## src/rtl/xadc_drp_reader_pkg.sv

```systemverilog
// Shared definitions for the XADC DRP sample reader.
// Holds DRP widths, the two XADC auxiliary channel register addresses,
// the reader FSM state type and the sample-pair payload layout.
package xadc_drp_package;

    localparam int unsigned XADC_DRP_DATA_WIDTH      = 16;
    localparam int unsigned XADC_DRP_AXIS_ADDR_WIDTH = 7;

    // vaux4 carries shunt current, vaux12 carries bus voltage
    localparam logic [XADC_DRP_AXIS_ADDR_WIDTH-1:0] XADC_DRP_ADDR_CURRENT_CHANNEL = 7'h14;
    localparam logic [XADC_DRP_AXIS_ADDR_WIDTH-1:0] XADC_DRP_ADDR_VOLTAGE_CHANNEL = 7'h1C;

    typedef enum logic [1:0] {
        ST_IDLE         = 2'd0,
        ST_WAIT_CURRENT = 2'd1,
        ST_WAIT_VOLTAGE = 2'd2,
        ST_PRESENT      = 2'd3
    } xadc_drp_reader_state_t;

    // One stream beat: raw DRP words, voltage in the upper half
    typedef struct packed {
        logic [XADC_DRP_DATA_WIDTH-1:0] voltage;
        logic [XADC_DRP_DATA_WIDTH-1:0] current;
    } xadc_sample_t;

endpackage

```

## src/rtl/xadc_drp_reader_if.sv

```systemverilog
// DRP port plus sample stream bundle between the reader and its neighbours.
// master: the reader (drives daddr/den/dwe/di and the sample stream).
// slave : XADC wizard/BFM together with the downstream sample sink.
interface xadc_drp_reader_if;
    import xadc_drp_package::*;

    logic [XADC_DRP_AXIS_ADDR_WIDTH-1:0] daddr_out;
    logic                                den_out;
    logic                                dwe_out;
    logic [XADC_DRP_DATA_WIDTH-1:0]      di_out;
    logic [XADC_DRP_DATA_WIDTH-1:0]      do_in;
    logic                                drdy_in;
    logic                                eos_in;
    logic [2*XADC_DRP_DATA_WIDTH-1:0]    sample_tdata_out;
    logic                                sample_tvalid_out;
    logic                                sample_tready_in;

    modport master (
        output daddr_out, den_out, dwe_out, di_out, sample_tdata_out, sample_tvalid_out,
        input  do_in, drdy_in, eos_in, sample_tready_in
    );

    modport slave (
        input  daddr_out, den_out, dwe_out, di_out, sample_tdata_out, sample_tvalid_out,
        output do_in, drdy_in, eos_in, sample_tready_in
    );

endinterface

```

## src/rtl/xadc_drp_reader_txn.sv

```systemverilog
// Single DRP read transaction engine: one den pulse, then wait for drdy or timeout.
// Ports: clk_i/rst_n_i clock and async active-low reset; start_i/addr_i launch a read;
// daddr_o/den_o registered DRP request; do_i/drdy_i DRP response;
// data_c_o/done_c_o/timeout_c_o combinational completion, valid for the cycle they are high.
module xadc_drp_read_txn
    import xadc_drp_package::*;
#(
    parameter int unsigned DRDY_TIMEOUT = 64
) (
    input  logic                                clk_i,
    input  logic                                rst_n_i,
    input  logic                                start_i,
    input  logic [XADC_DRP_AXIS_ADDR_WIDTH-1:0] addr_i,
    output logic [XADC_DRP_AXIS_ADDR_WIDTH-1:0] daddr_o,
    output logic                                den_o,
    input  logic [XADC_DRP_DATA_WIDTH-1:0]      do_i,
    input  logic                                drdy_i,
    output logic [XADC_DRP_DATA_WIDTH-1:0]      data_c_o,
    output logic                                done_c_o,
    output logic                                timeout_c_o
);

    localparam int unsigned AW    = XADC_DRP_AXIS_ADDR_WIDTH;
    localparam int unsigned CNT_W = $clog2(DRDY_TIMEOUT + 1);

    logic [AW-1:0]    daddr_q, daddr_d;
    logic             den_q, den_d;
    logic             busy_q, busy_d;
    logic [CNT_W-1:0] cnt_q, cnt_d;
    logic             expired_c;

    // cnt_q counts edges since den; drdy is still honoured on the last allowed edge
    assign expired_c   = busy_q && !drdy_i && (cnt_q == CNT_W'(DRDY_TIMEOUT - 1));
    assign done_c_o    = busy_q && drdy_i;
    assign timeout_c_o = expired_c;
    assign data_c_o    = do_i;
    assign daddr_o     = daddr_q;
    assign den_o       = den_q;

    // Launch wins over completion so a back-to-back read can start on the drdy edge
    always_comb begin
        den_d   = 1'b0;
        daddr_d = daddr_q;
        busy_d  = busy_q;
        cnt_d   = cnt_q;
        if (start_i) begin
            den_d   = 1'b1;
            daddr_d = addr_i;
            busy_d  = 1'b1;
            cnt_d   = '0;
        end else if (busy_q) begin
            if (drdy_i || expired_c) begin
                busy_d = 1'b0;
            end else begin
                cnt_d = cnt_q + CNT_W'(1);
            end
        end
    end

    always_ff @(posedge clk_i or negedge rst_n_i) begin
        if (!rst_n_i) begin
            daddr_q <= '0;
            den_q   <= 1'b0;
            busy_q  <= 1'b0;
            cnt_q   <= '0;
        end else begin
            daddr_q <= daddr_d;
            den_q   <= den_d;
            busy_q  <= busy_d;
            cnt_q   <= cnt_d;
        end
    end

endmodule

```

## src/rtl/xadc_drp_reader.sv

```systemverilog
// XADC DRP initiator: on each end-of-sequence pulse reads vaux4 (current) then
// vaux12 (voltage) and presents {voltage, current} as one valid/ready beat.
// Ports: dclk_in sole clock; reset_n_in async active-low reset; drp bundle carries
// the DRP request/response and the sample stream; dropped_count_out saturating
// count of EOS pulses seen while busy; timeout_out sticky drdy-timeout flag.
// Optional: define XADC_DRP_READER_SEQ_TAG_EN to add sample_seq_out, an 8-bit
// per-beat sequence number that advances only on accepted beats.
module xadc_drp_reader
    import xadc_drp_package::*;
#(
    parameter int unsigned DRDY_TIMEOUT     = 64,
    parameter int unsigned DROP_COUNT_WIDTH = 16
) (
    input  logic                        dclk_in,
    input  logic                        reset_n_in,
    xadc_drp_reader_if.master           drp,
    output logic [DROP_COUNT_WIDTH-1:0] dropped_count_out,
    output logic                        timeout_out
`ifdef XADC_DRP_READER_SEQ_TAG_EN
    ,
    output logic [7:0]                  sample_seq_out
`endif
);

    localparam int unsigned DW = XADC_DRP_DATA_WIDTH;
    localparam int unsigned AW = XADC_DRP_AXIS_ADDR_WIDTH;

    xadc_drp_reader_state_t      state_q, state_d;
    logic [DW-1:0]               cur_q, cur_d;
    xadc_sample_t                tdata_q, tdata_d;
    logic                        tvalid_q, tvalid_d;
    logic [DROP_COUNT_WIDTH-1:0] drop_q, drop_d;
    logic                        timeout_q, timeout_d;
`ifdef XADC_DRP_READER_SEQ_TAG_EN
    logic [7:0]                  seq_q, seq_d;
`endif

    logic          txn_start_c;
    logic [AW-1:0] txn_addr_c;
    logic [AW-1:0] txn_daddr;
    logic          txn_den;
    logic [DW-1:0] txn_data_c;
    logic          txn_done_c;
    logic          txn_timeout_c;

    // Shared read engine, reused for both channels
    xadc_drp_read_txn #(
        .DRDY_TIMEOUT (DRDY_TIMEOUT)
    ) u_txn (
        .clk_i       (dclk_in),
        .rst_n_i     (reset_n_in),
        .start_i     (txn_start_c),
        .addr_i      (txn_addr_c),
        .daddr_o     (txn_daddr),
        .den_o       (txn_den),
        .do_i        (drp.do_in),
        .drdy_i      (drp.drdy_in),
        .data_c_o    (txn_data_c),
        .done_c_o    (txn_done_c),
        .timeout_c_o (txn_timeout_c)
    );

    // Sequencing FSM and drop accounting
    always_comb begin
        state_d     = state_q;
        cur_d       = cur_q;
        tdata_d     = tdata_q;
        tvalid_d    = tvalid_q;
        drop_d      = drop_q;
        timeout_d   = timeout_q;
        txn_start_c = 1'b0;
        txn_addr_c  = XADC_DRP_ADDR_CURRENT_CHANNEL;
`ifdef XADC_DRP_READER_SEQ_TAG_EN
        seq_d       = seq_q;
`endif
        case (state_q)
            ST_IDLE: begin
                if (drp.eos_in) begin
                    txn_start_c = 1'b1;
                    state_d     = ST_WAIT_CURRENT;
                end
            end
            ST_WAIT_CURRENT: begin
                if (txn_done_c) begin
                    cur_d       = txn_data_c;
                    txn_start_c = 1'b1;
                    txn_addr_c  = XADC_DRP_ADDR_VOLTAGE_CHANNEL;
                    state_d     = ST_WAIT_VOLTAGE;
                end else if (txn_timeout_c) begin
                    timeout_d = 1'b1;
                    state_d   = ST_IDLE;
                end
            end
            ST_WAIT_VOLTAGE: begin
                if (txn_done_c) begin
                    tdata_d.voltage = txn_data_c;
                    tdata_d.current = cur_q;
                    tvalid_d        = 1'b1;
                    state_d         = ST_PRESENT;
                end else if (txn_timeout_c) begin
                    timeout_d = 1'b1;
                    state_d   = ST_IDLE;
                end
            end
            ST_PRESENT: begin
                if (drp.sample_tready_in) begin
                    tvalid_d = 1'b0;
                    state_d  = ST_IDLE;
`ifdef XADC_DRP_READER_SEQ_TAG_EN
                    seq_d    = seq_q + 8'd1;
`endif
                end
            end
            default: begin
                state_d = ST_IDLE;
            end
        endcase
        // Any EOS outside IDLE (including the handshake cycle) is discarded
        if (drp.eos_in && (state_q != ST_IDLE) && !(&drop_q)) begin
            drop_d = drop_q + DROP_COUNT_WIDTH'(1);
        end
    end

    always_ff @(posedge dclk_in or negedge reset_n_in) begin
        if (!reset_n_in) begin
            state_q   <= ST_IDLE;
            cur_q     <= '0;
            tdata_q   <= '0;
            tvalid_q  <= 1'b0;
            drop_q    <= '0;
            timeout_q <= 1'b0;
`ifdef XADC_DRP_READER_SEQ_TAG_EN
            seq_q     <= '0;
`endif
        end else begin
            state_q   <= state_d;
            cur_q     <= cur_d;
            tdata_q   <= tdata_d;
            tvalid_q  <= tvalid_d;
            drop_q    <= drop_d;
            timeout_q <= timeout_d;
`ifdef XADC_DRP_READER_SEQ_TAG_EN
            seq_q     <= seq_d;
`endif
        end
    end

    assign drp.daddr_out         = txn_daddr;
    assign drp.den_out           = txn_den;
    assign drp.dwe_out           = 1'b0;
    assign drp.di_out            = '0;
    assign drp.sample_tdata_out  = tdata_q;
    assign drp.sample_tvalid_out = tvalid_q;
    assign dropped_count_out     = drop_q;
    assign timeout_out           = timeout_q;
`ifdef XADC_DRP_READER_SEQ_TAG_EN
    assign sample_seq_out        = seq_q;
`endif

endmodule

```

## src/flat_wrapper.sv

```systemverilog
// flat-port wrapper written by rule: the top's interface ports become plain ports
module xadc_drp_reader_flat import xadc_drp_package::*;
#(
    parameter int unsigned DRDY_TIMEOUT     = 64,
    parameter int unsigned DROP_COUNT_WIDTH = 16
)
  (dclk_in, reset_n_in, dropped_count_out, timeout_out, drp_daddr_out, drp_den_out, drp_dwe_out, drp_di_out, drp_sample_tdata_out, drp_sample_tvalid_out, drp_do_in, drp_drdy_in, drp_eos_in, drp_sample_tready_in);
  xadc_drp_reader_if drp_i ();
  input  logic dclk_in;
  input  logic reset_n_in;
  output logic [DROP_COUNT_WIDTH-1:0] dropped_count_out;
  output logic timeout_out;
  output wire logic [$bits(drp_i.daddr_out)-1:0] drp_daddr_out;
  output wire logic [$bits(drp_i.den_out)-1:0] drp_den_out;
  output wire logic [$bits(drp_i.dwe_out)-1:0] drp_dwe_out;
  output wire logic [$bits(drp_i.di_out)-1:0] drp_di_out;
  output wire logic [$bits(drp_i.sample_tdata_out)-1:0] drp_sample_tdata_out;
  output wire logic [$bits(drp_i.sample_tvalid_out)-1:0] drp_sample_tvalid_out;
  input wire logic [$bits(drp_i.do_in)-1:0] drp_do_in;
  input wire logic [$bits(drp_i.drdy_in)-1:0] drp_drdy_in;
  input wire logic [$bits(drp_i.eos_in)-1:0] drp_eos_in;
  input wire logic [$bits(drp_i.sample_tready_in)-1:0] drp_sample_tready_in;
  assign drp_daddr_out = drp_i.daddr_out;
  assign drp_den_out = drp_i.den_out;
  assign drp_dwe_out = drp_i.dwe_out;
  assign drp_di_out = drp_i.di_out;
  assign drp_sample_tdata_out = drp_i.sample_tdata_out;
  assign drp_sample_tvalid_out = drp_i.sample_tvalid_out;
  assign drp_i.do_in = drp_do_in;
  assign drp_i.drdy_in = drp_drdy_in;
  assign drp_i.eos_in = drp_eos_in;
  assign drp_i.sample_tready_in = drp_sample_tready_in;
  xadc_drp_reader #(.DRDY_TIMEOUT(DRDY_TIMEOUT), .DROP_COUNT_WIDTH(DROP_COUNT_WIDTH)) u_core (.dclk_in(dclk_in), .reset_n_in(reset_n_in), .drp(drp_i), .dropped_count_out(dropped_count_out), .timeout_out(timeout_out));
endmodule
```

## config.mk

```make
export PLATFORM = asap7
export DESIGN_NAME = xadc_drp_reader_flat
export DESIGN_NICKNAME = d
export VERILOG_FILES = /design/src/rtl/xadc_drp_reader_pkg.sv /design/src/rtl/xadc_drp_reader_if.sv /design/src/rtl/xadc_drp_reader_txn.sv /design/src/rtl/xadc_drp_reader.sv /design/src/flat_wrapper.sv
export SDC_FILE = /design/constraint.sdc
export NUM_CORES = 1
export LEC_CHECK = 0
export CAP_MARGIN = 40
export CELL_PAD_IN_SITES_DETAIL_PLACEMENT = 1
export CELL_PAD_IN_SITES_GLOBAL_PLACEMENT = 1
export CORE_MARGIN = 1.5
export CORE_UTILIZATION = 50
export CORNER = BC
export DETAILED_ROUTE_END_ITERATION = 8
export DONT_BUFFER_PORTS = 1
export PLACE_DENSITY = 0.85
export SLEW_MARGIN = 20
export SYNTH_ARGS = -nofsm -noshare
export SYNTH_HDL_FRONTEND = slang
export SYNTH_SLANG_ARGS = --single-unit
export TNS_END_PERCENT = 10
```

## constraint.sdc

```tcl
# times in ps, capacitances in fF
create_clock -name dclk_in -period 350 [get_ports dclk_in]
set_clock_uncertainty 5 [all_clocks]
set_input_delay 35 -clock dclk_in [delete_from_list [all_inputs] [get_ports dclk_in]]
set_output_delay 35 -clock dclk_in [all_outputs]
set_load 1 [all_outputs]
```

## asap7_excerpts/config.mk

```make
# Some lines of asap7/config.mk
# The design's config.mk overrides what is set with ?=.
export DONT_USE_CELLS          = *x1p*_ASAP7* *xp*_ASAP7*
export DONT_USE_CELLS          += SDF* ICG*
export MIN_ROUTING_LAYER       ?= M2
export MIN_CLK_ROUTING_LAYER   ?= M4
export MAX_ROUTING_LAYER       ?= M7
```

## asap7_excerpts/tech.lef

```lef
# Some lines of asap7/lef/asap7_tech_1x_201209.lef
LAYER M2
  TYPE ROUTING ;
  DIRECTION HORIZONTAL ;
  WIDTH 0.018 ;
  PITCH 0.045 0.036 ;
END M2
LAYER M3
  TYPE ROUTING ;
  DIRECTION VERTICAL ;
  PITCH 0.036 ;
  WIDTH 0.018 ;
END M3
LAYER M4
  TYPE ROUTING ;
  DIRECTION HORIZONTAL ;
  PITCH 0.048 ;
  WIDTH 0.024 ;
END M4
LAYER M5
  TYPE ROUTING ;
  DIRECTION VERTICAL ;
  PITCH 0.048 ;
  WIDTH 0.024 ;
END M5
LAYER M6
  TYPE ROUTING ;
  DIRECTION HORIZONTAL ;
  PITCH 0.064 ;
  WIDTH 0.032 ;
END M6
LAYER M7
  TYPE ROUTING ;
  DIRECTION VERTICAL ;
  PITCH 0.064 ;
  WIDTH 0.032 ;
  TYPE ROUTING ;
  DIRECTION VERTICAL ;
END M7
# Some lines of asap7/lef/asap7sc7p5t_28_R_1x_220121a.lef
SITE asap7sc7p5t
  CLASS CORE ;
  SIZE 0.054 BY 0.270 ;
END asap7sc7p5t
```

## asap7_excerpts/setRC.tcl

```tcl
# Some lines of asap7/setRC.tcl
# Resistance in kohm and capacitance in fF, per um of wire. Final timing uses extracted values instead.
set_layer_rc -layer M2 -resistance 4.62311E-02 -capacitance 1.84542E-01
set_layer_rc -layer M3 -resistance 3.63251E-02 -capacitance 1.53955E-01
set_layer_rc -layer M4 -resistance 2.03083E-02 -capacitance 1.89434E-01
set_layer_rc -layer M5 -resistance 1.93005E-02 -capacitance 1.71593E-01
set_layer_rc -layer M6 -resistance 1.18619E-02 -capacitance 1.76146E-01
set_layer_rc -layer M7 -resistance 1.25311E-02 -capacitance 1.47030E-01
set_wire_rc -signal -resistance 3.23151E-02 -capacitance 1.73323E-01
set_wire_rc -clock -resistance 5.13971E-02 -capacitance 1.44549E-01
```

## asap7_excerpts/cells.lib

```liberty
/* Parts of the Liberty data used for synthesis and timing (excerpt, values as in the source).
   Cells: for some kinds of gate, the type with the most total area after synthesis of the first
   run. Some cells of the worst setup path after synthesis of the first run are included. Delay
   tables are given for some arcs of that path. Units and nominal conditions, the same in each file,
   are given once. Other cells, attributes and tables are omitted. */
/* asap7/lib/NLDM/asap7sc7p5t_INVBUF_RVT_FF_nldm_220122.lib.gz */
library (asap7sc7p5t_INVBUF_RVT_FF_nldm_211120) {
  delay_model : table_lookup;
  capacitive_load_unit (1,ff);
  leakage_power_unit : "1pW";
  time_unit : "1ps";
  voltage_unit : "1V";
  nom_temperature : 0;
  nom_voltage : 0.77;
  operating_conditions (PVT_0P77V_0C) {
    process : 1;
    temperature : 0;
    voltage : 0.77;
  }
  cell (BUFx2_ASAP7_75t_R) {
    area : 0.0729;
    leakage_power () {
      value : 86.9786;
    }
    pin (Y) {
      direction : output;
      function : "A";
    }
    pin (A) {
      direction : input;
      capacitance : 0.577042;
      rise_capacitance : 0.577042;
      fall_capacitance : 0.576706;
    }
  }
  cell (INVx1_ASAP7_75t_R) {
    area : 0.04374;
    leakage_power () {
      value : 32.6162;
    }
    pin (Y) {
      direction : output;
      function : "!A";
    }
    pin (A) {
      direction : input;
      capacitance : 0.683716;
      rise_capacitance : 0.683678;
      fall_capacitance : 0.683716;
    }
  }
}
/* asap7/lib/NLDM/asap7sc7p5t_OA_RVT_FF_nldm_211120.lib.gz */
library (asap7sc7p5t_OA_RVT_FF_nldm_211120) {
  cell (OA21x2_ASAP7_75t_R) {
    area : 0.10206;
    leakage_power () {
      value : 118.393;
    }
    pin (Y) {
      direction : output;
      function : "(A1 * B) + (A2 * B)";
    }
    pin (A1) {
      direction : input;
      capacitance : 0.618357;
      rise_capacitance : 0.61012;
      fall_capacitance : 0.618357;
    }
    pin (A2) {
      direction : input;
      capacitance : 0.64849;
      rise_capacitance : 0.64849;
      fall_capacitance : 0.648421;
    }
    pin (B) {
      direction : input;
      capacitance : 0.636321;
      rise_capacitance : 0.636321;
      fall_capacitance : 0.629252;
    }
  }
}
/* asap7/lib/NLDM/asap7sc7p5t_SIMPLE_RVT_FF_nldm_211120.lib.gz */
library (asap7sc7p5t_SIMPLE_RVT_FF_nldm_250407) {
  lu_table_template (delay_template_7x7) {
    variable_1 : input_net_transition;
    variable_2 : total_output_net_capacitance;
  }
  cell (NAND2x1_ASAP7_75t_R) {
    area : 0.08748;
    cell_leakage_power : 73.0228;
    leakage_power () {
      value : 73.0228;
    }
    pin (Y) {
      direction : output;
      function : "(!A) + (!B)";
    }
    pin (A) {
      direction : input;
      capacitance : 1.07898;
      rise_capacitance : 1.07898;
      fall_capacitance : 1.04531;
    }
    pin (B) {
      direction : input;
      capacitance : 1.08055;
      rise_capacitance : 1.07894;
      fall_capacitance : 1.08055;
    }
  }
  cell (OR5x1_ASAP7_75t_R) {
    area : 0.11664;
    pin (Y) {
      direction : output;
      function : "(A) + (B) + (C) + (D) + (E)";
      timing () {
        related_pin : "D";
        timing_sense : positive_unate;
        timing_type : combinational;
        cell_fall (delay_template_7x7) {
          index_1 ("5, 10, 20, 40, 80, 160, 320");
          index_2 ("0.72, 1.44, 2.88, 5.76, 11.52, 23.04, 46.08");
          values ( \
            "31.0154, 34.1902, 39.3472, 47.8413, 62.5728, 89.858, 143.277", \
            "31.9488, 35.1254, 40.2692, 48.7728, 63.4906, 90.7866, 144.206", \
            "33.6021, 36.7786, 41.9195, 50.4247, 65.15, 92.4509, 145.871", \
            "36.3921, 39.5975, 44.7668, 53.2798, 68.0244, 95.3381, 148.739", \
            "40.2084, 43.5131, 48.8743, 57.6098, 72.5667, 99.9795, 153.383", \
            "46.3699, 49.8347, 55.3851, 64.3203, 79.5006, 107.21, 160.851", \
            "57.3596, 61.1592, 67.1435, 76.5934, 92.1576, 120.086, 173.673" \
          );
        }
      }
    }
    pin (A) {
      direction : input;
      capacitance : 0.56734;
      rise_capacitance : 0.56734;
      fall_capacitance : 0.565436;
    }
    pin (B) {
      direction : input;
      capacitance : 0.522478;
      rise_capacitance : 0.511084;
      fall_capacitance : 0.522478;
    }
    pin (C) {
      direction : input;
      capacitance : 0.520474;
      rise_capacitance : 0.508527;
      fall_capacitance : 0.520474;
    }
    pin (D) {
      direction : input;
      capacitance : 0.52088;
      rise_capacitance : 0.508005;
      fall_capacitance : 0.52088;
    }
    pin (E) {
      direction : input;
      capacitance : 0.561649;
      rise_capacitance : 0.547954;
      fall_capacitance : 0.561649;
    }
  }
}
/* asap7/lib/NLDM/asap7sc7p5t_SEQ_RVT_FF_nldm_220123.lib */
library (asap7sc7p5t_SEQ_RVT_FF_nldm_220123) {
  lu_table_template (delay_template_7x7) {
    variable_1 : input_net_transition;
    variable_2 : total_output_net_capacitance;
  }
  cell (DFFASRHQNx1_ASAP7_75t_R) {
    area : 0.37908;
    leakage_power () {
      value : 190.671;
    }
    pin (QN) {
      direction : output;
      function : "IQN";
      timing () {
        related_pin : "CLK";
        timing_sense : non_unate;
        timing_type : rising_edge;
        cell_fall (delay_template_7x7) {
          index_1 ("5, 10, 20, 40, 80, 160, 320");
          index_2 ("0.72, 1.44, 2.88, 5.76, 11.52, 23.04, 46.08");
          values ( \
            "36.5224, 40.4407, 46.7566, 56.3899, 71.9257, 99.6584, 153.253", \
            "38.0546, 41.9779, 48.2945, 57.9249, 73.4601, 101.169, 154.744", \
            "40.8568, 44.7739, 51.0991, 60.73, 76.2625, 103.966, 157.508", \
            "45.0069, 48.9207, 55.2367, 64.8754, 80.4174, 108.155, 161.747", \
            "50.5199, 54.4289, 60.7485, 70.3828, 85.9414, 113.695, 167.257", \
            "57.7569, 61.6462, 67.9493, 77.5765, 93.1119, 120.851, 174.49", \
            "66.8251, 70.6945, 76.9778, 86.5942, 102.135, 129.85, 183.41" \
          );
        }
      }
    }
    pin (CLK) {
      direction : input;
      capacitance : 0.503152;
      rise_capacitance : 0.503152;
      fall_capacitance : 0.502958;
    }
    pin (D) {
      direction : input;
      capacitance : 0.623429;
      rise_capacitance : 0.623429;
      fall_capacitance : 0.620511;
    }
    pin (RESETN) {
      direction : input;
      capacitance : 0.802909;
      rise_capacitance : 0.802909;
      fall_capacitance : 0.800303;
    }
    pin (SETN) {
      direction : input;
      capacitance : 1.16446;
      rise_capacitance : 1.16211;
      fall_capacitance : 1.16446;
    }
    ff (IQN,IQNN) {
      clear : "!SETN";
      clocked_on : "CLK";
      next_state : "!D";
      preset : "!RESETN";
    }
  }
}
```

# [The excerpt's cells in the synthesized netlist of the first run]
[synth_cells_by_type] cell_type="DFFASRHQNx1" count=79 total_area_um2=29.947
[synth_cells_by_type] cell_type="OA21x2" count=39 total_area_um2=3.980
[synth_cells_by_type] cell_type="NAND2x1" count=37 total_area_um2=3.237
[synth_cells_by_type] cell_type="INVx1" count=68 total_area_um2=2.974
[synth_cells_by_type] cell_type="BUFx2" count=32 total_area_um2=2.333
[synth_cells_by_type] cell_type="OR5x1" count=5 total_area_um2=0.583
[synth_cells_by_type] cell_type="other types (23)" count=121 total_area_um2=12.612
[synth_cells_by_type] cell_type="all cells" count=381 total_area_um2=55.666

# [Slew, load and delay along the worst setup path after synthesis of the first run]
# Ideal clock, no wire load.
[synth_launch] path_type="register -> register" launch_clk_at_ps=0.0
[synth_path_arcs] cell_type="DFFASRHQNx1" pins="CLK to QN" edges="rise to fall" in_slew_ps=0.0 fanout=5 load_fF=3.90 arc_delay_ps=48.6 t_out_ps=48.6
[synth_path_arcs] cell_type="OR5x1" pins="D to Y" edges="fall to fall" in_slew_ps=31.7 fanout=5 load_fF=3.87 arc_delay_ps=46.5 t_out_ps=95.1
[synth_path_arcs] cell_type="OR4x2" pins="C to Y" edges="fall to fall" in_slew_ps=27.5 fanout=6 load_fF=3.60 arc_delay_ps=39.6 t_out_ps=134.8
[synth_path_arcs] cell_type="AND2x2" pins="B to Y" edges="fall to fall" in_slew_ps=17.9 fanout=2 load_fF=2.16 arc_delay_ps=19.2 t_out_ps=154.0
[synth_path_arcs] cell_type="XNOR2x2" pins="B to Y" edges="fall to rise" in_slew_ps=9.5 fanout=1 load_fF=0.62 arc_delay_ps=20.3 t_out_ps=174.3
[synth_path_end] arrival_time_ps=174.3 required_time_ps=330.3 path_slack_ps=156.0

==> flow_summary.ini, run 1 <==
[outcome]
status = complete, no violations

[detailed_routing]
drc = 0
vias_per_cell = 6.279
antenna_left = 0
dr_wl_m4_microns = 112
dr.first_iter.drc_count = 88
wl_m3_microns = 573
num_vias = 3648
wl_m2_microns = 396
drt_first_pass_iters = 3
finalWirelength_microns = 1139
wl_per_cell_microns = 1.960

[sta]
slew_headroom_pct = 61.95
fmax_ghz = 3.891
hold_viol_final = 0
fin_crit_sh_pct = 73.43
worstMarginPinSlew_ps = 121.7
layout_min_cycle_time_ps = 257.0
finalSetupViolations = 0
slew_viol_final = 0
rsz0062_at_grt = false
tns_ps = 0

[final_layout]
drive_gt1_share_pct = 28.12
final_cell_mix = DFFASRHQNx1, TIEHIx1, INVx1
final_cells = 581
nets = 521
diodes = 0
final_util_pct = 59.97
syn_to_final_growth_pct = 16.40

[synth]
synth_comb_area_leader = simple AND/OR/NAND/NOR gates
netlist_instances = 381
synth-compound-area-share_pct = 14.30
synthAdderAreaFrac_pct = 0
yosysWarnings = 1
ys_seq_area_share_pct = 53.80
synth_xor_xnor_area_share_pct = 3.510
syn-cell-area_sq_um = 55.67
synth-simple-area-share_pct = 18.23
yosysUniqueCellTypes = 29
ys_ff_latch = 79
avgSynthCellArea_sq_um = 0.1461

[critical_path]
cp_max_fo = 37
critical-path-slowest-cell = DFFASRHQNx1
critPathKind = register to register
r2r_cells = 5
crit_arrival_ps = 287
cp_slowest_stage_delay_ps = 69
worstPathRequired_ps = 380
start_kind = register
timing.rr.start = u_core.state_q[1]
cp-end-kind = register
crit_chain = INVx1 > AND4x1 > BUFx6f > AND2x2 > AO21x1
crit_start = u_core.state_q[1]
worst_r2r_endpoint = u_core.drp.sample_tdata_out[20]
r2r_slack_ps = 93

[clocking]
tritoncts = built
htree_levels = 3
path_clk_slew_ps = 28
numCtsBuffers = 9
clock_latency_ps = 47
cts-root-buf = BUFx2
clock_sinks = 79
clockBufferDepth = 2

[hold_path]
hold_path.startpoint = drp_do_in[1]
holdPathEnd = u_core.drp.sample_tdata_out[17]
hold_path.class = primary input to register
hold_depth = 3

[placement]
gp_congestion = 0.5307
place_inst = 522
dp_hpwl_microns = 777.1
portBuffers = 0

[power]
p_leak_nw = 29.68
power_density_nw_per_um2 = 21840
ir_drop_mv = 8.440

[die]
core-area_sq_um = 108.0
row_count = 38
die-height_microns = 13.55
start_util_pct = 51.52
dieArea_sq_um = 183.6
io_pins = 96
die_width_microns = 13.55

[grt]
overflow = 0
grt_pass1_wl_microns = 1777
grt_max_degree = 80
grt_use_total_pct = 7.659
grt_pass1_vias = 3492

[flow_run]
maxCapViolCount = 0
worst max path at each step:
stage / cells after the start / slack [ps] / endpoint
floorplan: 4 / 156 / u_core.dropped_count_out[4]
global placement: 5 / 108 / u_core.drp.sample_tdata_out[22]
detailed placement: 5 / 102 / u_core.drp.sample_tdata_out[20]
CTS: 5 / 98 / u_core.drp.sample_tdata_out[20]
global route: 5 / 85 / u_core.drp.sample_tdata_out[20]
finish: 5 / 93 / u_core.drp.sample_tdata_out[20]
layer usage:
layer	vias up	share of wire (%)	GRT usage [%]
M7	-	0	0
M6	0	0	0
M5	0	5.0	2.898
M4	69	9.8	3.126
M3	230	50	15.80
M2	2025	35	15.74
M1	1324	-	-
cell families after synthesis:
kind of cell | Yosys count
buffers and inverters | 103
AOI/OAI and AO/OA | 76
xor gates and xnor gates | 12
DFF | 79
other | 2
and+or+nand+nor | 109
cell usage after synthesis:
cell type    number  area (sq um)
TIELOx1           1       0.04374
XNOR2x2          10         1.604
OA222x2           1        0.1750
AOI21x1           4        0.4666
NOR3x1            3        0.4811
OR4x2             1        0.1166
BUFx3             3        0.2624
OR5x1             5        0.5832
AOI22x1           2        0.2916
OA21x2           39         3.980
INVx1            68         2.974
AND4x2            1        0.1166
BUFx2            32         2.333
OR3x1             6        0.5249
OR4x1            10         1.021
XNOR2x1           2        0.3499
AND4x1            3        0.3062
DFFASRHQNx1      79         29.95
NAND2x1          37         3.237
AO21x1           23         2.012
OAI21x1           2        0.2333
NOR2x1            8        0.6998
AND3x1            9        0.7873
AND2x2           21         1.837
OA211x2           2        0.2333
AOI211x1          2        0.3499
TIEHIx1           1       0.04374
OA31x2            1        0.2187
OR2x2             5        0.4374
power breakdown:
| part | internal (mW) | leakage, nW | switching (mW) | total, mW |
|---|---|---|---|---|
| combinational | 0.272 | 19.0 | 0.253 | 0.525 |
| sequential | 0.543 | 9.37 | 0.120 | 0.664 |
| clock | 0.110 | 1.34 | 0.116 | 0.226 |
final cells by class:
| type | count | area (sq um) |
|---|---|---|
| Tie cell | 100 | 4.374 |
| Inverter | 68 | 2.974 |
| Sequential cell | 79 | 29.95 |
| Multi-Input combinational cell | 197 | 20.06 |
| Clock buffer | 15 | 1.662 |
| Timing Repair Buffer | 45 | 3.470 |
| Tap cell | 76 | 2.216 |
| Fill cell | 796 | 43.24 |
| Clock inverter | 1 | 0.08748 |
what timing repair did:
item	4_1_cts	5_1_grt
hold buffers	41	2
endpoints found under the hold margin	115	9
setup buffers	0	0
flip-flops by register name, indices dropped and copies added, names as in the netlist:
register                      cells
u_core.u_txn.daddr_o              2
u_core.drp.sample_tdata_out      32
u_core.state_q                    2
u_core.cur_q                     16
u_core.u_txn.cnt_q                7
u_core.dropped_count_out         16
u_core.u_txn.busy_q               1
u_core.timeout_out                1
u_core.drp.sample_tvalid_out      1
u_core.u_txn.den_o                1
worst max-delay path, delay by kind of cell (launching register included):
| family | cells | cell delay (ps) |
|---|---|---|
| simple gates | 2 | 82 |
| flops | 1 | 69 |
| compound gates | 1 | 12 |
| buf+inv | 2 | 63 |
stage by stage:
stage                     area, sq um  setup WS [ps]  hold WS [ps]  total power [mW]
after detailed placement        59.81          102.0         15.61             1.145
after CTS                       64.65          98.38        0.6275             1.419
final                           64.79          93.00         5.194             1.415
after floorplan                 59.95          156.0         13.10             1.098
after global routing            64.79          84.58        0.2168             1.470
after global placement          59.81          107.5         21.15             1.131
Power figures use the tool's default switching activity.
==> run 2, diff against run 1 <==
Clock period 350 ps to 240 ps, I/O delays scaled along.
==> run 2 against run 1 <==
Against the previous run:
- largest cell class unchanged
- non-clock buffer count increased by 17
- sequential share of layout area shrank 0.80 points
- power up 45%
- routed wire length rose by 2.9%
- cell count increased by 2.9%
- first-iteration DRC count is the same
- combinational power rose by 51%
==> flow_summary.ini, run 2 (same netlist as run 1, synthesis figures left out) <==
[final_layout]
final_cells = 598
drive_gt1_share_pct = 30.46
diodes = 0
nets = 538
largest_reg_flops = 32
final_cell_mix = DFFASRHQNx1, TIEHIx1, INVx1, BUFx2, OA21x2
syn_to_final_growth_pct = 18.44
final_util_pct = 61.03

[die]
io_pins = 96
core-area_sq_um = 108.0
start_util_pct = 51.52
die-height_microns = 13.55
die_width_microns = 13.55
dieArea_sq_um = 183.6
row_count = 38

[sta]
worstMarginPinSlew_ps = 101.6
tns_ps = 0
slew_viol_final = 0
rsz0062_at_grt = false
hold_viol_final = 0
layout_min_cycle_time_ps = 215.8
slew_headroom_pct = 68.24
fin_crit_sh_pct = 89.93
finalSetupViolations = 0
fmax_ghz = 4.633
fin_ws_ps = 24.16

[detailed_routing]
num_vias = 3786
antenna_left = 0
vias_per_cell = 6.331
finalWirelength_microns = 1172
wl_per_cell_microns = 1.960
drt_first_pass_iters = 4
dr.first_iter.drc_count = 88
drc = 0

[critical_path]
worstPathRequired_ps = 269
r2r_slack_ps = 24
crit_start = u_core.state_q[0]
crit_end = u_core.cur_q[8]
cp_max_fo = 32
timing.rr.start = u_core.state_q[0]
worst_r2r_endpoint = u_core.cur_q[8]
start_kind = register
crit_arrival_ps = 245
cp-end-kind = register
critPathKind = register to register
r2r_cells = 5

[clocking]
clock_sinks = 79
postCtsSetupBuffers = 0
ctsHoldBuffers = 58
clock_latency_ps = 47
htree_levels = 3
path_clk_slew_ps = 27
clockBufferDepth = 2
cts-root-buf = BUFx2
numCtsBuffers = 9
tritoncts = built

[power]
seq_power_share_pct = 46.9
ir_drop_mv = 11.93
internal_power_mw = 1.331
p_sw_share_pct = 35.12
power_density_nw_per_um2 = 31110
p_leak_nw = 30.36
comb_power_share_pct = 38.6
p_clk_share_pct = 14.5
power_switching_mw = 0.7203

[grt]
grt_use_total_pct = 7.982
overflow = 0
grt_pass1_wl_microns = 1853
grt_pass1_vias = 3650
grt_max_degree = 80

[placement]
portBuffers = 0
pre_cts_slack_ps = 35.60
gp_congestion = 0.5211
dp_hpwl_microns = 790.5
place_inst = 523

[hold_path]
hold_depth = 4
hold_path.class = primary input to register

[outcome]
status = complete, no violations

[flow_run]
maxCapViolCount = 0
## run 2: metrics by stage
stage | hold slack (ps) | power [mW] | cell area, sq um
3_5_place_dp | 6.529 | 1.677 | 59.89
2_1_floorplan | 2.097 | 1.602 | 59.95
4_1_cts | 1.156 | 2.060 | 65.86
5_1_grt | 1.427 | 2.131 | 65.93
6_report | 3.480 | 2.051 | 65.93
3_3_place_gp | 7.590 | 1.655 | 59.89
## run 2: how the worst min path moves through the flow
stage | start | to | slack (ps)
6_report | drp_sample_tready_in | u_core.state_q[0] | 3
5_1_grt | drp_sample_tready_in | u_core.state_q[0] | 1
3_3_place_gp | reset_n_in | u_core.drp.sample_tdata_out[22] | 8
2_1_floorplan | reset_n_in | u_core.cur_q[0] | 2
4_1_cts | drp_sample_tready_in | u_core.state_q[0] | 1
3_5_place_dp | reset_n_in | u_core.drp.sample_tdata_out[22] | 7
## run 2: power groups by stage
stage | clock network, mW | registers (mW) | logic, mW
after CTS | 0.302 | 0.962 | 0.795
after global placement | 0 | 0.970 | 0.686
after floorplan | 0 | 0.939 | 0.663
after global routing | 0.315 | 0.976 | 0.840
after detailed placement | 0 | 0.978 | 0.699
final | 0.298 | 0.961 | 0.792
## run 2: final cells by class
cell class | count | area [sq um]
tie | 100 | 4.374
tap | 76 | 2.216
fill | 799 | 42.11
sequential | 79 | 29.95
clock inverter | 2 | 0.1458
inverter | 68 | 2.974
multi-input combinational | 197 | 20.06
clock buffer | 14 | 1.385
timing repair buffer | 62 | 4.826
## run 2: worst max-delay path, stage by stage, from the launching register on
cell and delay [ps]:
DFFASRHQNx1 70, OR4x1 34, BUFx3 34, NAND2x1 18, OA21x2 18, BUFx2 13
## run 2: per-layer routing
metal  vias up  wire, microns  GRT usage, %
M7           -              0             0
M6           0              0             0
M5           0             63         3.122
M4          69            126         3.148
M3         248            584         16.79
M2        2111            399         16.00
M1        1358              -             -
==> run 3, diff against run 2 <==
Settings changed: ABC_AREA from default to 1.
==> run 3 against run 2 <==
Against the previous run:
- synthesized area rose by 5.6%
- combinational power barely moved
- worst hold slack gained 0.42 ps
- global-route usage up 0.21 points
- power decreased by 2.2%
- maximum frequency grew 1.1%
- via count up 2.2%
- clock power grew 17%
- synthesized cell count up 7.9%
- clock-buffer cell count shrank 3
- non-clock buffer count is 6 higher
- critical path type unchanged
- largest cell class unchanged
==> flow_summary.ini, run 3 <==
[sta]
layout_min_cycle_time_ps = 213.5
slew_viol_final = 0
slew_headroom_pct = 47.34
fmax_ghz = 4.684
tns_ps = 0
fin_crit_sh_pct = 88.95
finalSetupViolations = 0
rsz0062_at_grt = false
hold_viol_final = 0
worstMarginPinSlew_ps = 168.5

[synth]
ys_ff_latch = 79
async_reset_ff_share_pct = 100.0
yosysMostFrequentCell = DFFASRHQNx1
netlist_top_cells_area = DFFASRHQNx1, AO21x1, NOR2x1
ys_seq_area_share_pct = 50.94
synthFlopType = DFFASRHQNx1
yosysTopAreaCell = DFFASRHQNx1
syn-cell-area_sq_um = 58.79
synth_top_area_share_pct = 50.94
avgSynthCellArea_sq_um = 0.1430
netlist_instances = 411
yosysUniqueCellTypes = 29
yosysWarnings = 1
synthTopCellsByCount = DFFASRHQNx1, INVx1, AO21x1, NOR2x1, BUFx2

[detailed_routing]
finalWirelength_microns = 1253
drc = 0
wl_per_cell_microns = 1.961
dr.first_iter.drc_count = 62
antenna_left = 0
num_vias = 3871
drt_first_pass_iters = 4
vias_per_cell = 6.058

[final_layout]
area.sequential_sq_um = 29.95
diodes = 0
syn_to_final_growth_pct = 19.39
final_util_pct = 61.72
largest_reg_flops = 32
multiInputGateArea_sq_um = 23.09
final_cell_mix = DFFASRHQNx1, TIEHIx1, INVx1
fill_cells = 854
nets = 577
drive_gt1_share_pct = 21.21

[hold_path]
hold_path.class = primary input to register
hold_depth = 4
hold_path.startpoint = drp_drdy_in
holdPathEnd = u_core.u_txn.busy_q

[die]
row_count = 39
start_util_pct = 51.69
dieArea_sq_um = 191.6
core-area_sq_um = 113.7
die-height_microns = 13.84
io_pins = 96
die_width_microns = 13.84

[critical_path]
timing.rr.start = u_core.state_q[1]
worstPathRequired_ps = 270
r2r_cells = 8
r2r_slack_ps = 27
worst_r2r_endpoint = u_core.cur_q[7]
critPathKind = register to register
crit_chain = INVx1 > NOR2x1 > NAND2x1 > INVx2 > BUFx3 > NOR2x1 > AO21x1 > BUFx2
crit_arrival_ps = 244
critical-path-slowest-cell = DFFASRHQNx1
critPathTopFamily = buffers and inverters
cp_max_fo = 11
start_kind = register
cp.buffers_inverters = 4
cp-end-kind = register
cp_slowest_stage_delay_ps = 59
crit_path_frequent_cell = NOR2x1

[clocking]
tritoncts = built
clockBufferDepth = 2
numCtsBuffers = 9
path_clk_slew_ps = 19
cts-root-buf = BUFx4
clock_sinks = 79
clock_latency_ps = 48
htree_levels = 3

[grt]
grt_use_total_pct = 8.195
grt_pass1_vias = 3901
grt_pass1_wl_microns = 2030
overflow = 0
grt_max_degree = 78

[power]
p_leak_nw = 30.21
ir_drop_mv = 15.95
power_density_nw_per_um2 = 28590

[flow_run]
maxCapViolCount = 0

[outcome]
status = complete, no violations

[placement]
gp_congestion = 0.5286
portBuffers = 0
dp_hpwl_microns = 851.1
-- run 3: changes by cell type in the layout (fill, tap and decap cells not counted), sizes merged, moves of 12 or more --
cell and change:
OA21 -37, OAI21 +16, NOR2 +49, AND2 -16
AND3 +13, AO21 +33, XNOR2 -12
-- run 3: logic make-up (layout without fill, tap and decap cells) --
| family | after synthesis | count (layout) | synth area share, % |
|---|---|---|---|
| AOI/OAI and AO/OA | 87 | 87 | 14.43 |
| DFF | 79 | 79 | 50.94 |
| xor gates and xnor gates | 10 | 10 | 2.753 |
| and+or+nand+nor | 130 | 130 | 22.10 |
| other | 2 | 100 | 0.1488 |
| buffers and inverters | 103 | 155 | 9.623 |
-- run 3: final cells by class --
class                      count  area share, %
sequential                    79          42.67
multi-input combinational    227          32.90
timing repair buffer          68          7.644
tie                          100          6.232
inverter                      71          4.695
tap                           78          3.241
clock buffer                  11          1.973
clock inverter                 5         0.6440
-- run 3: what timing repair did --
action | 4_1_cts | 5_1_grt
endpoints found under the hold margin | 122 | 0
setup buffers | 0 | 0
hold buffers | 62 | 0
-- run 3: routing by layer --
metal	wire, microns	GRT usage (%)	up-vias
M1	-	-	1442
M2	422	16.66	2123
M3	625	16.78	243
M4	142	3.798	63
M5	63	2.956	0
M6	0	0	0
M7	0	0	-
-- run 3: report_power, final --
part	total (mW)	internal, mW	switching [mW]	leakage, nW
Sequential	0.867	0.724	0.143	8.83
Combinational	0.790	0.352	0.437	19.9
Clock	0.349	0.160	0.189	1.48
-- run 3: through the flow --
| stage | hold slack (ps) | cell area [sq um] | total power, mW | std cells | worst slack, ps |
|---|---|---|---|---|---|
| finish | 3.895 | 70.19 | 2.006 | 639 | 26.52 |
| floorplan | 2.097 | 63.07 | 1.484 | 509 | 48.07 |
| global route | 1.798 | 70.19 | 2.084 | 639 | 20.35 |
| CTS | 2.539 | 70.19 | 2.007 | 639 | 31.98 |
| global placement | 7.244 | 63.63 | 1.548 | 561 | 40.04 |
| detailed placement | 7.033 | 63.63 | 1.564 | 561 | 34.08 |
-- run 3: worst max path at each step --
stage | cells after the start | from | slack [ps] | to
floorplan | 6 | u_core.dropped_count_out[3] | 48 | u_core.dropped_count_out[10]
global placement | 6 | u_core.dropped_count_out[3] | 40 | u_core.dropped_count_out[8]
detailed placement | 6 | u_core.dropped_count_out[3] | 34 | u_core.dropped_count_out[10]
CTS | 6 | u_core.dropped_count_out[3] | 32 | u_core.dropped_count_out[10]
global route | 8 | u_core.state_q[1] | 20 | u_core.cur_q[14]
finish | 8 | u_core.state_q[1] | 27 | u_core.cur_q[7]
-- run 3: worst register-to-register path, stage by stage, from the launching register on --
cell and delay (ps):
DFFASRHQNx1 59, INVx1 18, NOR2x1 17, NAND2x1 18, INVx2 17, BUFx3 29
NOR2x1 12, AO21x1 13, BUFx2 13
